===== config.mk =====
export PLATFORM = ihp-sg13g2
export DESIGN_NAME = mic1_alu_pipe
export DESIGN_NICKNAME = d
export VERILOG_FILES = /design/src/rtl/mic1_alu_pkg.sv /design/src/rtl/mic1_alu_core.sv /design/src/rtl/mic1_alu_pipe.sv
export SDC_FILE = /design/constraint.sdc
export NUM_CORES = 1
export LEC_CHECK = 0
export BUFFER_PORTS_ARGS = -buffer_cell sg13g2_buf_4
export CORE_MARGIN = 17
export CORE_UTILIZATION = 25
export CTS_BUF_LIST = sg13g2_buf_4 sg13g2_buf_8
export DETAILED_ROUTE_END_ITERATION = 16
export PLACE_DENSITY = 0.38
export REMOVE_ABC_BUFFERS = 1
export SYNTH_ARGS = -nofsm -noshare
export SYNTH_HDL_FRONTEND = slang
export SYNTH_SLANG_ARGS = --single-unit

===== constraint.sdc =====
create_clock -name clk -period 3.6 [get_ports clk]
set_input_delay 0.54 -clock clk [delete_from_list [all_inputs] [get_ports clk]]
set_output_delay 0.54 -clock clk [all_outputs]
set_load 0.1 [all_outputs]

===== src/rtl/mic1_alu_pkg.sv =====
// Shared definitions for the MIC-1 style ALU pipeline.
// Contents: bit positions inside the 8-bit select word, the control FSM
// state type, the ALU function codes ({F0,F1}) and the shifter codes
// ({SLL8,SRA1}).
package mic1_alu_pkg;

   // select = {SLL8,SRA1,F0,F1,ENA,ENB,INVA,INC}, bit 7 down to bit 0
   localparam int unsigned SEL_INC  = 0;
   localparam int unsigned SEL_INVA = 1;
   localparam int unsigned SEL_ENB  = 2;
   localparam int unsigned SEL_ENA  = 3;
   localparam int unsigned SEL_F1   = 4;
   localparam int unsigned SEL_F0   = 5;
   localparam int unsigned SEL_SRA1 = 6;
   localparam int unsigned SEL_SLL8 = 7;

   typedef enum logic {
      IDLE,
      MUL
   } state_t;

   // Function code is {F0,F1}
   typedef enum logic [1:0] {
      FN_AND  = 2'b00,
      FN_OR   = 2'b01,
      FN_NOTB = 2'b10,
      FN_ADD  = 2'b11
   } fn_t;

   // Shifter code is {SLL8,SRA1}
   typedef enum logic [1:0] {
      SH_PASS = 2'b00,
      SH_SRA1 = 2'b01,
      SH_SLL8 = 2'b10,
      SH_BAD  = 2'b11
   } shift_t;

endpackage


===== src/rtl/mic1_alu_core.sv =====
// Combinational ALU core: operand enable/invert, logic/add function,
// flags and shifter.
// Ports:
//   a_in, b_in : operands (WIDTH)
//   sel        : {SLL8,SRA1,F0,F1,ENA,ENB,INVA,INC}
//   result     : shifted ALU value (WIDTH)
//   n, z       : negative / zero of the unshifted ALU value
//   c, v       : adder carry-out / signed overflow (0 unless adding)
//   err        : SLL8 and SRA1 both requested
module mic1_alu_core
   import mic1_alu_pkg::*;
#(
   parameter int unsigned WIDTH = 32
) (
   input  logic [WIDTH-1:0] a_in,
   input  logic [WIDTH-1:0] b_in,
   input  logic [7:0]       sel,
   output logic [WIDTH-1:0] result,
   output logic             n,
   output logic             z,
   output logic             c,
   output logic             v,
   output logic             err
);

   logic [WIDTH-1:0] a;
   logic [WIDTH-1:0] b;
   logic [WIDTH-1:0] value;
   logic [WIDTH:0]   sum;
   fn_t              fn;
   shift_t           sh;

   always_comb begin
      a = sel[SEL_ENA] ? a_in : '0;
      b = sel[SEL_ENB] ? b_in : '0;
      if (sel[SEL_INVA]) a = ~a;

      fn  = fn_t'({sel[SEL_F0], sel[SEL_F1]});
      sh  = shift_t'({sel[SEL_SLL8], sel[SEL_SRA1]});
      sum = {1'b0, a} + {1'b0, b} + {{WIDTH{1'b0}}, sel[SEL_INC]};

      value = '0;
      c     = 1'b0;
      v     = 1'b0;
      case (fn)
         FN_AND:  value = a & b;
         FN_OR:   value = a | b;
         FN_NOTB: value = ~b;
         FN_ADD: begin
            value = sum[WIDTH-1:0];
            c     = sum[WIDTH];
            // Overflow: operands share a sign that the result does not
            v     = (a[WIDTH-1] == b[WIDTH-1]) && (sum[WIDTH-1] != a[WIDTH-1]);
         end
         default: value = '0;
      endcase

      n = value[WIDTH-1];
      z = (value == '0);

      err = 1'b0;
      case (sh)
         SH_SRA1: result = {value[WIDTH-1], value[WIDTH-1:1]};
         SH_SLL8: result = {value[WIDTH-9:0], 8'h00};
         SH_BAD: begin
            result = value;
            err    = 1'b1;
         end
         default: result = value;
      endcase
   end

endmodule


===== src/rtl/mic1_alu_pipe.sv =====
// Registered ALU stage with an optional iterative (shift-add) multiplier
// and valid/ready handshakes on both sides.
// Ports:
//   clk, reset           : clock (rising edge), async active-high reset
//   in_valid, in_ready   : operation offer / accept
//   A, B, select, mul    : operands, ALU select word, multiply request
//   out, N, Z, C, V, err : registered result and flags
//   out_valid, out_ready : result offer / consume
module mic1_alu_pipe
   import mic1_alu_pkg::*;
#(
   parameter int unsigned WIDTH  = 32,
   parameter int unsigned MUL_EN = 1
) (
   input  logic             clk,
   input  logic             reset,
   input  logic             in_valid,
   output logic             in_ready,
   input  logic [WIDTH-1:0] A,
   input  logic [WIDTH-1:0] B,
   input  logic [7:0]       select,
   input  logic             mul,
   output logic [WIDTH-1:0] out,
   output logic             N,
   output logic             Z,
   output logic             C,
   output logic             V,
   output logic             err,
   output logic             out_valid,
   input  logic             out_ready
);

   localparam int unsigned CW = $clog2(WIDTH);

   state_t           state;
   logic [WIDTH-1:0] mcand;
   logic [WIDTH-1:0] mplier;
   logic [WIDTH-1:0] acc;
   logic [CW-1:0]    count;

   logic [WIDTH-1:0] core_result;
   logic             core_n;
   logic             core_z;
   logic             core_c;
   logic             core_v;
   logic             core_err;
   logic             accept;
   logic             mul_go;
   logic [WIDTH-1:0] mul_step;

   mic1_alu_core #(.WIDTH(WIDTH)) u_core (
      .a_in   (A),
      .b_in   (B),
      .sel    (select),
      .result (core_result),
      .n      (core_n),
      .z      (core_z),
      .c      (core_c),
      .v      (core_v),
      .err    (core_err)
   );

   assign in_ready = (state == IDLE) && (!out_valid || out_ready);
   assign accept   = in_valid && in_ready;
   assign mul_go   = accept && mul && (MUL_EN != 0);
   assign mul_step = acc + (mplier[0] ? mcand : '0);

   always_ff @(posedge clk or posedge reset) begin
      if (reset) begin
         state     <= IDLE;
         out_valid <= 1'b0;
         out       <= '0;
         N         <= 1'b0;
         Z         <= 1'b0;
         C         <= 1'b0;
         V         <= 1'b0;
         err       <= 1'b0;
         mcand     <= '0;
         mplier    <= '0;
         acc       <= '0;
         count     <= '0;
      end else begin
         if (out_valid && out_ready) out_valid <= 1'b0;

         case (state)
            IDLE: begin
               if (mul_go) begin
                  state  <= MUL;
                  mcand  <= A;
                  mplier <= B;
                  acc    <= '0;
                  count  <= '0;
               end else if (accept) begin
                  out       <= core_result;
                  N         <= core_n;
                  Z         <= core_z;
                  C         <= core_c;
                  V         <= core_v;
                  err       <= core_err;
                  out_valid <= 1'b1;
               end
            end
            MUL: begin
               // One multiplier bit per cycle; the final step's sum is the
               // product, so it is loaded directly into the output register.
               acc    <= mul_step;
               mcand  <= mcand << 1;
               mplier <= mplier >> 1;
               count  <= count + 1'b1;
               if (count == CW'(WIDTH - 1)) begin
                  state     <= IDLE;
                  out       <= mul_step;
                  N         <= mul_step[WIDTH-1];
                  Z         <= (mul_step == '0);
                  C         <= 1'b0;
                  V         <= 1'b0;
                  err       <= 1'b0;
                  out_valid <= 1'b1;
               end
            end
            default: state <= IDLE;
         endcase
      end
   end

endmodule

Yosys cells after proc, flatten, opt, wreduce, memory -nomap -nowiden

Cells that the tools add are included.

$add $sub $neg: 4
Eq/ne operators: 13
Muxes and demuxes: 47
Bitwise logic cells: 5
Reductions and logical operators: 11

Operators by type and width:

| operator                                                                | number |
|---|---|
| 32-bit 2-to-1 mux                                                       | 10 |
| 32-bit one-hot mux with 2 select lines                                  | 5 |
| 32-bit one-hot mux with 4 select lines                                  | 1 |
| 32-bit logical NOT                                                      | 2 |
| 32-bit inverter                                                         | 2 |
| 32-bit by 32-bit adder with 33-bit output                               | 1 |
| 33-bit by 1-bit adder with 33-bit output                                | 1 |
| 32-bit adder                                                            | 1 |
| 32-bit bitwise AND                                                      | 1 |
| 32-bit bitwise OR                                                       | 1 |
| 1-bit 2-to-1 mux                                                        | 22 |
| 1-bit one-hot mux with 2 select lines                                   | 7 |
| 5-bit one-hot mux with 2 select lines                                   | 1 |
| 2-bit equality test, second input constant                              | 4 |
| 2-bit inequality test, second input constant                            | 3 |
| 5-bit by 1-bit adder with 5-bit output, second input constant           | 1 |
| 5-bit equality test, second input constant                              | 1 |
| 1-bit logical AND                                                       | 5 |
| 5-bit 2-to-1 mux                                                        | 1 |
| 2-bit by 1-bit equality test with 1-bit output, second input constant   | 2 |
| 3-bit AND reduction                                                     | 1 |
| 2-bit logical NOT                                                       | 1 |
| 2-bit by 1-bit inequality test with 1-bit output, second input constant | 1 |
| 1-bit equality test                                                     | 1 |
| 4 further kinds                                                         | 4 |

Register bits after elaboration: 140
Bits of input ports: 77
Output and inout port bits: 39
Word-level logic and storage cells: 92

Depth between registers and ports, before layout

Gate-level depths: netlist of run 1.

Depth in word-level cells: 11
Gate-level depth with buffers: 29
Depth with buffers taken out: 19

Cells and area by module

Synthesis of run 1 repeated with hierarchy kept, for this count alone.

Cell total of the unflattened synthesis: 2424
Area total of the unflattened synthesis: 28388.8 µm²

Modules (own cells, without submodules):

| module        | times used | cells an instance | area an instance (µm²) | sequential area each (µm²) |
|---|---|---|---|---|
| mic1_alu_pipe | 1          | 1248              | 17270.3                | 6858.4 |
| mic1_alu_core | 1          | 1176              | 11118.5                | 0.0 |

Worst setup path after synthesis of run 1

No wires, ideal clock.

Path kind: input port to flip-flop
Start point: in select[1]
End point: reg out[29]
Library setup time: 136 ps
Data arrival time: 3342 ps
Data required time: 3464 ps
Path slack: 122 ps
Stages: 28
Path buffers: 9
Cells stage by stage: buf_16 -> a21o_1 -> buf_2 -> a22oi_1 -> o21ai_1 -> a22oi_1 -> buf_4 -> nand4_1 -> buf_4 -> nand3_1 -> buf_4 -> a21o_2 -> buf_8 -> a221oi_1 -> buf_4 -> a221oi_1 -> buf_4 -> a21oi_2 -> or2_1 -> buf_8 -> nor4_1 -> nor4_2 -> a221oi_1 -> o21ai_1 -> mux2_1 -> nand4_1 -> a221oi_1 -> a21oi_1

Cells in the longest elaborated chain, start to end: 8
Elaborated cells on any way between the ends: 10
Those cells by class: 2 x add/sub; 6 x mux; 2 x bitwise

RTL lines:

| what                                       | RTL line             | text |
|---|---|---|
| from (decl)                                | mic1_alu_pipe.sv:21  | `input logic [7:0] select,` |
| 32-bit 2-to-1 mux (*)                      | mic1_alu_core.sv:36  | `if (sel[SEL_INVA]) a = ~a;` |
| 32-bit by 32-bit adder with 33-bit output  | mic1_alu_core.sv:40  | `sum = {1'b0, a} + {1'b0, b} + {{WIDTH{1'b0}}, sel[SEL_INC]};` |
| 33-bit by 1-bit adder with 33-bit output   | mic1_alu_core.sv:40  |  |
| 32-bit one-hot mux with 4 select lines (*) | mic1_alu_core.sv:45  | `case (fn)` |
| 32-bit one-hot mux with 2 select lines (*) | mic1_alu_core.sv:62  | `case (sh)` |
| 32-bit 2-to-1 mux (*)                      | mic1_alu_pipe.sv:93  | `end else if (accept) begin` |
| 32-bit 2-to-1 mux (*)                      | mic1_alu_pipe.sv:87  | `if (mul_go) begin` |
| 32-bit one-hot mux with 2 select lines (*) | mic1_alu_pipe.sv:85  | `case (state)` |
| to (signal assigned)                       | mic1_alu_pipe.sv:94  | `out <= core_result;` |
| to (signal assigned)                       | mic1_alu_pipe.sv:112 | `out <= mul_step;` |
| to (decl)                                  | mic1_alu_pipe.sv:23  | `output logic [WIDTH-1:0] out,` |

Every way passes the cells marked *; elsewhere a longest branch is shown, timed or not. The select of a mux whose other input is x is not followed.
A chain may end at the register's enable or synchronous reset.

Final worst setup path of run 1

Start point: in select[3]
End point: reg Z

Cells in the longest elaborated chain, start to end: 10
Elaborated cells on any way between the ends: 12
Those cells by class: 2 x add/sub; 6 x mux; 3 x bitwise; 1 x reduce/logical

RTL lines:

| what                                       | RTL line             | text |
|---|---|---|
| 32-bit 2-to-1 mux (*)                      | mic1_alu_core.sv:34  | `a = sel[SEL_ENA] ? a_in : '0;` |
| 32-bit inverter                            | mic1_alu_core.sv:36  |  |
| 32-bit 2-to-1 mux (*)                      | mic1_alu_core.sv:36  |  |
| 32-bit by 32-bit adder with 33-bit output  | mic1_alu_core.sv:40  |  |
| 33-bit by 1-bit adder with 33-bit output   | mic1_alu_core.sv:40  |  |
| 32-bit one-hot mux with 4 select lines (*) | mic1_alu_core.sv:45  |  |
| 32-bit logical NOT (*)                     | mic1_alu_core.sv:59  | `z = (value == '0);` |
| 1-bit 2-to-1 mux (*)                       | mic1_alu_pipe.sv:93  |  |
| 1-bit 2-to-1 mux (*)                       | mic1_alu_pipe.sv:87  |  |
| 1-bit one-hot mux with 2 select lines (*)  | mic1_alu_pipe.sv:85  |  |
| to (signal assigned)                       | mic1_alu_pipe.sv:96  | `Z <= core_z;` |
| to (signal assigned)                       | mic1_alu_pipe.sv:114 | `Z <= (mul_step == '0);` |
| to (decl)                                  | mic1_alu_pipe.sv:25  | `output logic Z,` |

Marks and branches as above.

==> results of run 1 <==
## power by group through the flow
stage	Clock [mW]	Combinational [mW]	Sequential, mW
floorplan	0	2.98	4.27
finish	1.57	5.53	3.65
detailed placement	0	5.51	3.67
CTS	1.59	5.54	3.66
global route	1.67	6.14	3.74
global placement	0	5.50	3.67
## sequential cells by signal, summed over array words and instances, names as in the netlist
name and count:
err 1, N 1, V 1, state 1, Z 1, acc 32, mcand 32, count 5
out_valid 1, out 32, C 1, mplier 32
## critical path, delay by kind of cell
family	cells	cell delay [ns]
AO/OA/AOI/OAI	10	1.22
multiplexers	1	0.17
buffers and inverters	8	0.83
AND/OR/NAND/NOR	8	0.94
## what timing repair did
action | in CTS | in global routing
setup buffers | 0 | 20
setup endpoints to repair | 0 | 15
resized for setup | 0 | 28
## per-layer routing
metal | vias up | track usage | part of all wire
Metal5 | - | 0 | 0.00066
Metal3 | 310 | 0.151 | 0.50
Metal2 | 7694 | 0.182 | 0.47
Metal4 | 4 | 0.00124 | 0.026
Metal1 | 8435 | - | -
## path summary, 6_finish.rpt
check | end | startpoint | cells after the start | slack, ns
setup / recovery | Z | select[3] | 27 | 0.12
hold / removal | out[12] | out[12] | 2 | 0.28
setup reg to reg | Z | mplier[0] | 21 | 0.30
hold reg to reg | out[12] | out[12] | 2 | 0.28
max in group asynchronous | mcand[12] | reset | 6 | 2.10
min in group asynchronous | mcand[25] | reset | 2 | 0.59
## placed cells by master (no fill, tap or decap), types with 2 or more instances in the layout
cell type / synthesis / routed
buf_1: 223 / 410
buf_16: 3 / 2
nor4_1: 20 / 14
buf_4: 11 / 118
nand4_1: 33 / 33
nor2b_1: 20 / 20
nor2_1: 257 / 256
nor3_2: 0 / 3
nand2_1: 231 / 230
buf_2: 36 / 43
nand2_2: 8 / 9
and4_1: 8 / 7
and2_1: 54 / 54
xor2_1: 21 / 21
buf_8: 8 / 63
dfrbpq_1: 140 / 140
nand2b_1: 37 / 36
a21o_1: 59 / 59
nor3_1: 59 / 56
nand3_1: 74 / 74
or4_1: 6 / 6
xnor2_1: 107 / 107
a21oi_1: 156 / 154
a22oi_1: 62 / 62
a221oi_1: 117 / 117
or3_1: 13 / 13
or2_1: 26 / 26
a21oi_2: 3 / 5
mux2_1: 16 / 16
inv_1: 151 / 163
nor4_2: 2 / 8
o21ai_1: 241 / 241
and3_1: 13 / 13
nand3b_1: 12 / 12
## stage by stage
step | utilization | std cells
floorplan | - | 1949
global placement | 0.281 | 2516
detailed placement | 0.281 | 2516
CTS | 0.292 | 2577
global route | 0.296 | 2597
finish | 0.296 | 2597
## cells by family after synthesis
family / Yosys count / synth area share
AO/OA/AOI/OAI: 639 / 0.256
buffers and inverters: 434 / 0.124
XOR/XNOR: 128 / 0.0702
multiplexers: 16 / 0.0110
AND/OR/NAND/NOR: 873 / 0.279
flip-flops: 140 / 0.259
## final cells by class
| cell class | instances | area (um2) | share of cell area |
|---|---|---|---|
| clock buffers | 49 | 1160 | 0.0374 |
| repair buffers | 587 | 5500 | 0.178 |
| flip-flops and latches | 140 | 6860 | 0.222 |
| clock inverters | 12 | 65.3 | 0.00212 |
| multi-input cells | 1656 | 16400 | 0.532 |
| inverters | 153 | 864 | 0.0280 |
==> out/qor.txt, run 1 <==
outcome = finished, violations left
failing checks = fanout limit
CTS tree = done
DP HPWL = 69,100 um
crit-path max FO = 8
Worst slew margin = 0.765
clock share of power = 0.146
leakage = 4690 nW
total CTS buffers = 49
Max Clock Freq = 287 MHz
total design power = 10.7 mW
worst-margin pin slew = 0.589 ns
kind of end point of the critical path = register
largest net degree at the start of global routing = 17
Avg Cell Area, Syn = 11.9 um2
top-area cell type share of the netlist area = 0.259
Vias = 16,400
Sw Pwr = 4.46 mW
crit share post-route = 0.967
Max clock buf depth = 3
Max Slew Vio Count = 0
hold_buf cts = 0
largest area contributor in the netlist = dfrbpq_1
final net count = 2,664
HP Class = reg -> reg
# DRC = 0
DR WL/cell = 31.9 um
worst path arrival time = 3.70 ns
Die H = 359 um
global route total overflow = 0
I/O pins = 116
sequential share of power = 0.340
kind of critical path = in -> reg
post-synthesis register bit count = 140
Post-synth top cells = nor2_1 (257), o21ai_1 (241), nand2_1 (231), buf_1 (223), a21oi_1 (156)
Area Overhead vs Synth = 16.6%
Worst-Skew Late Latency = 0.33 ns
Setup Skew = 0.0131 ns
Slowest Stage Delay on Critical Path = 0.19 ns
Setup crit start kind = input pin
Crit-path slowest cell = a221oi_1
max_cap viols = 0
Iter 0 DRT Violations = 899
sequential element share of the synthesized area = 0.259
die area = 129,000 um2
final WL = 82,800 um
Fill cells = 7,415
Num Clock Sinks = 140
post-route ant nets = 0
sw frac = 0.415
Req. time, crit path = 3.82 ns
Comb power frac = 0.514
Site Rows = 85
GPL Wtd Cong = 0.473
Post-Syn Area = 26,500 um2
Metal3 Wirelength = 41,500 um
Pint = 6.29 mW
top-count cell post-synth = nor2_1
setup TNS = 0 ns
core area = 104,000 um2
die width = 359 um
Root Buffer = buf_8
H-tree level count = 5
Ant. Diodes = 0
Fin. Hold Viols = 0
Metal4 WL = 2140 um
initial antenna violation count = 0
hold slack final = 0.282 ns
placed inst area = 29,300 um2
Setup Slack @ Placement = -0.247 ns
IO Port Bufs = 115
final instance area = 30,900 um2
setup violators final = 0
drt pass-1 iters = 4
max-fanout violation count = 1
share of layout cells above drive strength 1 = 0.0990
vias per cell = 6.33
vias in the first global route = 16,900
peak supply drop = 15,500 uV
dominant cells by area after synthesis = dfrbpq_1 (26%), o21ai_1 (8.3%), nor2_1 (7.0%), a221oi_1 (6.4%), nand2_1 (6.3%)
Well Taps = 0
Main synth FF type = dfrbpq_1
clock slew at reported path FFs = 0.03 ns
cell count after synthesis = 2,230
synth warn = 1
first-pass GRT wire length = 123,000 um
power per cell area = 348 nW/um2
Metal2 Routed Length = 39,100 um
all-layer global routing usage = 0.0829
Final Worst Setup Slack = 0.117 ns
count of different cell masters after synthesis = 36
Starting Density = 0.253
Tmin final = 3.48 ns
(Power assumes the default switching activity.)
==> run 2, diff against run 1 <==
--- a/config.mk
+++ b/config.mk
@@ -6,6 +6,7 @@
 export NUM_CORES = 1
 export LEC_CHECK = 0
 export BUFFER_PORTS_ARGS = -buffer_cell sg13g2_buf_4
+export CORE_ASPECT_RATIO = 0.7
 export CORE_MARGIN = 17
 export CORE_UTILIZATION = 25
 export CTS_BUF_LIST = sg13g2_buf_4 sg13g2_buf_8
==> out/qor.txt, run 2 (synthesis gave the netlist of run 1 again) <==
outcome = finished, violations left
failing checks = fanout limit
Post-Layout Cell Count = 2,646
Ant. Diodes = 0
Root Buffer = buf_8
hold slack final = 0.286 ns
worst-margin pin slew = 0.337 ns
kind of end point of the critical path = register
post-route ant nets = 0
global route total overflow = 0
share of layout cells above drive strength 1 = 0.109
commonest non-fill, non-tap cell in the layout = buf_1
placed inst area = 29,700 um2
Core Util, Final = 0.302
DP HPWL = 72,400 um
total CTS buffers = 49
GPL Wtd Cong = 0.481
crit share post-route = 0.956
total design power = 11.1 mW
clock slew at reported path FFs = 0.03 ns
Worst-Skew Late Latency = 0.32 ns
RSZ-0062 raised after global routing = true
I/O pins = 116
H-tree level count = 5
Site Rows = 71
Setup crit start kind = input pin
Vias = 16,800
Num Clock Sinks = 140
Pint = 6.43 mW
kind of critical path = in -> reg
Max clock buf depth = 3
Comb power frac = 0.531
Well Taps = 0
final net count = 2,713
final WL = 86,800 um
CTS tree = done
Metal4 WL = 1990 um
sw frac = 0.423
Tmin final = 3.44 ns
hold_buf cts = 0
all-layer global routing usage = 0.0855
setup TNS = 0 ns
IO Port Bufs = 115
Setup Slack @ Placement = -0.412 ns
peak supply drop = 15,000 uV
Req. time, crit path = 3.79 ns
clock share of power = 0.142
Iter 0 DRT Violations = 1,044
most frequent cells in the layout = buf_1 (451), nor2_1 (255), o21ai_1 (241)
final instance area = 31,400 um2
Final Worst Setup Slack = 0.160 ns
Max Slew Vio Count = 0
area of the multi-input gates = 16,500 um2
Starting Density = 0.254
HP Class = reg -> reg
die width = 423 um
leakage = 4660 nW
worst path arrival time = 3.63 ns
drt pass-1 iters = 5
setup violators final = 0
Fin. Hold Viols = 0
vias in the first global route = 17,200
placed insts = 2,561
DR WL/cell = 32.8 um
initial antenna violation count = 0
Die H = 306 um
area taken by flip-flops and latches = 6860 um2
vias per cell = 6.34
Metal3 Wirelength = 42,200 um
crit-path max FO = 8
Metal2 Routed Length = 42,500 um
max_cap viols = 0
Sw Pwr = 4.71 mW
max-fanout violation count = 1
# DRC = 0
Max Clock Freq = 291 MHz
power per cell area = 354 nW/um2
core area = 104,000 um2
largest net degree at the start of global routing = 17
sequential share of power = 0.328
first-pass GRT wire length = 128,000 um
Fill cells = 7,317
Area Overhead vs Synth = 18.8%
Setup Skew = 0.00683 ns
die area = 130,000 um2
Worst slew margin = 0.866
[run 2: cell count changes in the layout (fill, tap and decap cells not counted), sizes merged]
| cell | previous run | this run |
|---|---|---|
| buf | 636 | 685 |
[run 2: cell type report]
class,count,share of cell area
multi-input cells,1656,0.526
flip-flops and latches,140,0.218
repair buffers,636,0.189
clock buffers,49,0.0368
inverters,153,0.0275
clock inverters,12,0.00208
[run 2: layer usage]
| metal | track usage | share of wire | vias to the layer above |
|---|---|---|---|
| Metal4 | 0.00113 | 0.023 | 2 |
| Metal1 | - | - | 8533 |
| Metal3 | 0.154 | 0.49 | 343 |
| Metal5 | 0 | 0.000058 | - |
| Metal2 | 0.190 | 0.49 | 7899 |
[run 2: power by group through the flow]
| stage | sequential, mW | clock [mW] | combinational (mW) |
|---|---|---|---|
| 2_1_floorplan | 4.27 | 0 | 2.98 |
| 3_3_place_gp | 3.66 | 0 | 5.70 |
| 3_5_place_dp | 3.67 | 0 | 5.73 |
| 4_1_cts | 3.66 | 1.60 | 5.77 |
| 5_1_grt | 3.73 | 1.67 | 6.54 |
| 6_report | 3.65 | 1.58 | 5.91 |
[run 2: worst paths after layout]
check                           startpoint    endpoint  slack (ns)  depth (start not counted)
worst max-delay path             select[3]     out[29]        0.16                         26
worst min-delay path                out[9]      out[9]        0.29                          2
worst max register to register   mcand[20]           Z        0.23                         24
min in group asynchronous            reset   mplier[6]        0.88                          3
worst min register to register      out[9]      out[9]        0.29                          2
max in group asynchronous            reset  mplier[18]        2.13                          5
[run 2: critical path, stage by stage]
cell and delay (ns):
buf_8 0.07, buf_8 0.09, buf_16 0.08, nand2_2 0.08, a221oi_1 0.20, o21ai_1 0.10
and4_1 0.11, o21ai_1 0.15, nand3_1 0.15, buf_1 0.11, nor3_2 0.08, a221oi_1 0.09
buf_2 0.12, a221oi_1 0.16, buf_4 0.14, a21oi_2 0.03, or2_1 0.16, nor4_2 0.19
nor4_2 0.07, buf_1 0.09, a22oi_1 0.08, o21ai_1 0.12, mux2_1 0.17, nand4_1 0.15
a221oi_1 0.20, a21oi_1 0.10
[run 2: repair_timing]
item / in CTS / in global routing
hold endpoints to repair: 0 / 0
gates resized for setup: 1 / 57
pin swaps: 1 / 69
setup buffers: 1 / 25
endpoints found under the setup margin: 2 / 20
==> run 3, diff against run 2 <==
--- a/config.mk
+++ b/config.mk
@@ -11,7 +11,6 @@
 export CORE_UTILIZATION = 25
 export CTS_BUF_LIST = sg13g2_buf_4 sg13g2_buf_8
 export DETAILED_ROUTE_END_ITERATION = 16
-export PLACE_DENSITY = 0.38
 export REMOVE_ABC_BUFFERS = 1
 export SYNTH_ARGS = -nofsm -noshare
 export SYNTH_HDL_FRONTEND = slang
==> out/qor.txt, run 3 (synthesis gave the netlist of run 1 again) <==
total CTS buffers = 49
leakage = 4720 nW
outcome = finished, violations left
drt pass-1 iters = 5
die width = 423 um
I/O pins = 116
worst-path cell chain = buf_4, buf_1, xnor2_1, and3_1, a221oi_1, nand4_1, and4_2, nor3_1, a221oi_1, buf_2, a221oi_1, buf_2, a21oi_2, or2_2, nor4_1, nor4_2, a221oi_1, o21ai_1, mux2_1, nand4_1, buf_2, o21ai_1, or2_1
global route total overflow = 0
critical hold path startpoint = out[6]
final WL = 76,400 um
die area = 130,000 um2
Fin. Hold Viols = 0
worst path arrival time = 3.67 ns
crit-path max FO = 8
Iter 0 DRT Violations = 943
Crit-path slowest cell = nand4_1
CTS tree = done
Max clock buf depth = 3
total design power = 10.8 mW
placed insts = 2,518
Site Rows = 71
hold_buf cts = 0
Post-Layout Cell Count = 2,596
kind of end point of the critical path = register
Area Overhead vs Synth = 16.0%
failing checks = fanout limit
# DRC = 0
power per cell area = 351 nW/um2
peak supply drop = 6500 uV
kind of critical path = in -> reg
Starting Density = 0.254
max_cap viols = 0
post-route ant nets = 0
Well Taps = 0
crit share post-route = 0.962
HP Class = reg -> reg
Slowest Stage Delay on Critical Path = 0.26 ns
Vias = 16,600
DR WL/cell = 29.4 um
first-pass GRT wire length = 115,000 um
RSZ-0062 raised after global routing = true
clock slew at reported path FFs = 0.03 ns
GPL Wtd Cong = 0.524
commonest non-fill, non-tap cell in the layout = buf_1
initial antenna violation count = 0
Num Clock Sinks = 140
vias per cell = 6.38
max-fanout violation count = 1
Worst slew margin = 0.838
Root Buffer = buf_8
most frequent cells in the layout = buf_1 (422), nor2_1 (256), o21ai_1 (241)
R2R Path Start = acc[0]
core area = 104,000 um2
IO Port Bufs = 115
H-tree level count = 5
worst-margin pin slew = 0.405 ns
share of layout cells above drive strength 1 = 0.0936
largest net degree at the start of global routing = 17
Max Clock Freq = 289 MHz
vias in the first global route = 16,900
all-layer global routing usage = 0.0754
Worst-Skew Late Latency = 0.32 ns
final net count = 2,663
Die H = 306 um
Ant. Diodes = 0
Tmin final = 3.46 ns
Setup crit start kind = input pin
Crit. Startpoint = select[1]
Setup Skew = 0.0149 ns
Max Slew Vio Count = 0
Req. time, crit path = 3.81 ns
DP HPWL = 63,100 um
setup violators final = 0
most used cell, CP = a221oi_1
setup TNS = 0 ns
[run 3: cell count changes in the layout (fill, tap and decap cells not counted), sizes merged]
| cell | previous run | this run |
|---|---|---|
| buf | 685 | 635 |
[run 3: timing repair]
action / CTS / global route
gates resized for setup: 0 / 18
setup buffers: 0 / 17
setup endpoints to repair: 0 / 18
[run 3: metrics by stage]
stage / hold WS [ns] / worst slack (ns) / cell area [um2] / utilization
finish: 0.285 / 0.136 / 30700 / 0.294
global route: 0.307 / -0.0680 / 30700 / 0.294
CTS: 0.291 / 0.0671 / 30500 / 0.292
detailed placement: 0.280 / -0.264 / 29200 / 0.281
floorplan: 0.270 / -1.01 / 24000 / -
global placement: 0.278 / -0.211 / 29200 / 0.281
[run 3: worst max-delay path: cells and delay by family]
family,cells,cell delay [ns]
buf+inv,5,0.63
mux,1,0.17
simple gates,9,1.36
xor+xnor,1,0.11
compound gates,7,0.86
[run 3: worst paths after layout]
kind | cells after the start | slack, ns | end
min in group asynchronous | 3 | 0.71 | acc[25]
max in group asynchronous | 6 | 2.07 | out[5]
min | 2 | 0.29 | out[6]
min reg2reg | 2 | 0.29 | out[6]
max reg2reg | 22 | 0.29 | Z
max | 23 | 0.14 | Z
[run 3: power by group]
group | internal, mW | total, mW | switching, mW
logic | 2.09 | 5.56 | 3.47
clock network | 1.01 | 1.58 | 0.568
registers | 3.18 | 3.62 | 0.445
total | 6.28 | 10.8 | 4.48
[run 3: layout make-up]
cell class / count / area (um2)
Fill cell: 7216 / 73500
Multi-Input combinational cell: 1656 / 16400
Sequential cell: 140 / 6860
Timing Repair Buffer: 586 / 5330
Clock buffer: 49 / 1160
Inverter: 153 / 864
Clock inverter: 12 / 65.3
[run 3: routing by layer]
layer | vias up | global-route usage | wire length (um)
Metal5 | - | 0.00113 | 308
Metal2 | 7673 | 0.165 | 35600
Metal3 | 429 | 0.136 | 37600
Metal1 | 8443 | - | -
Metal4 | 21 | 0.000999 | 2840
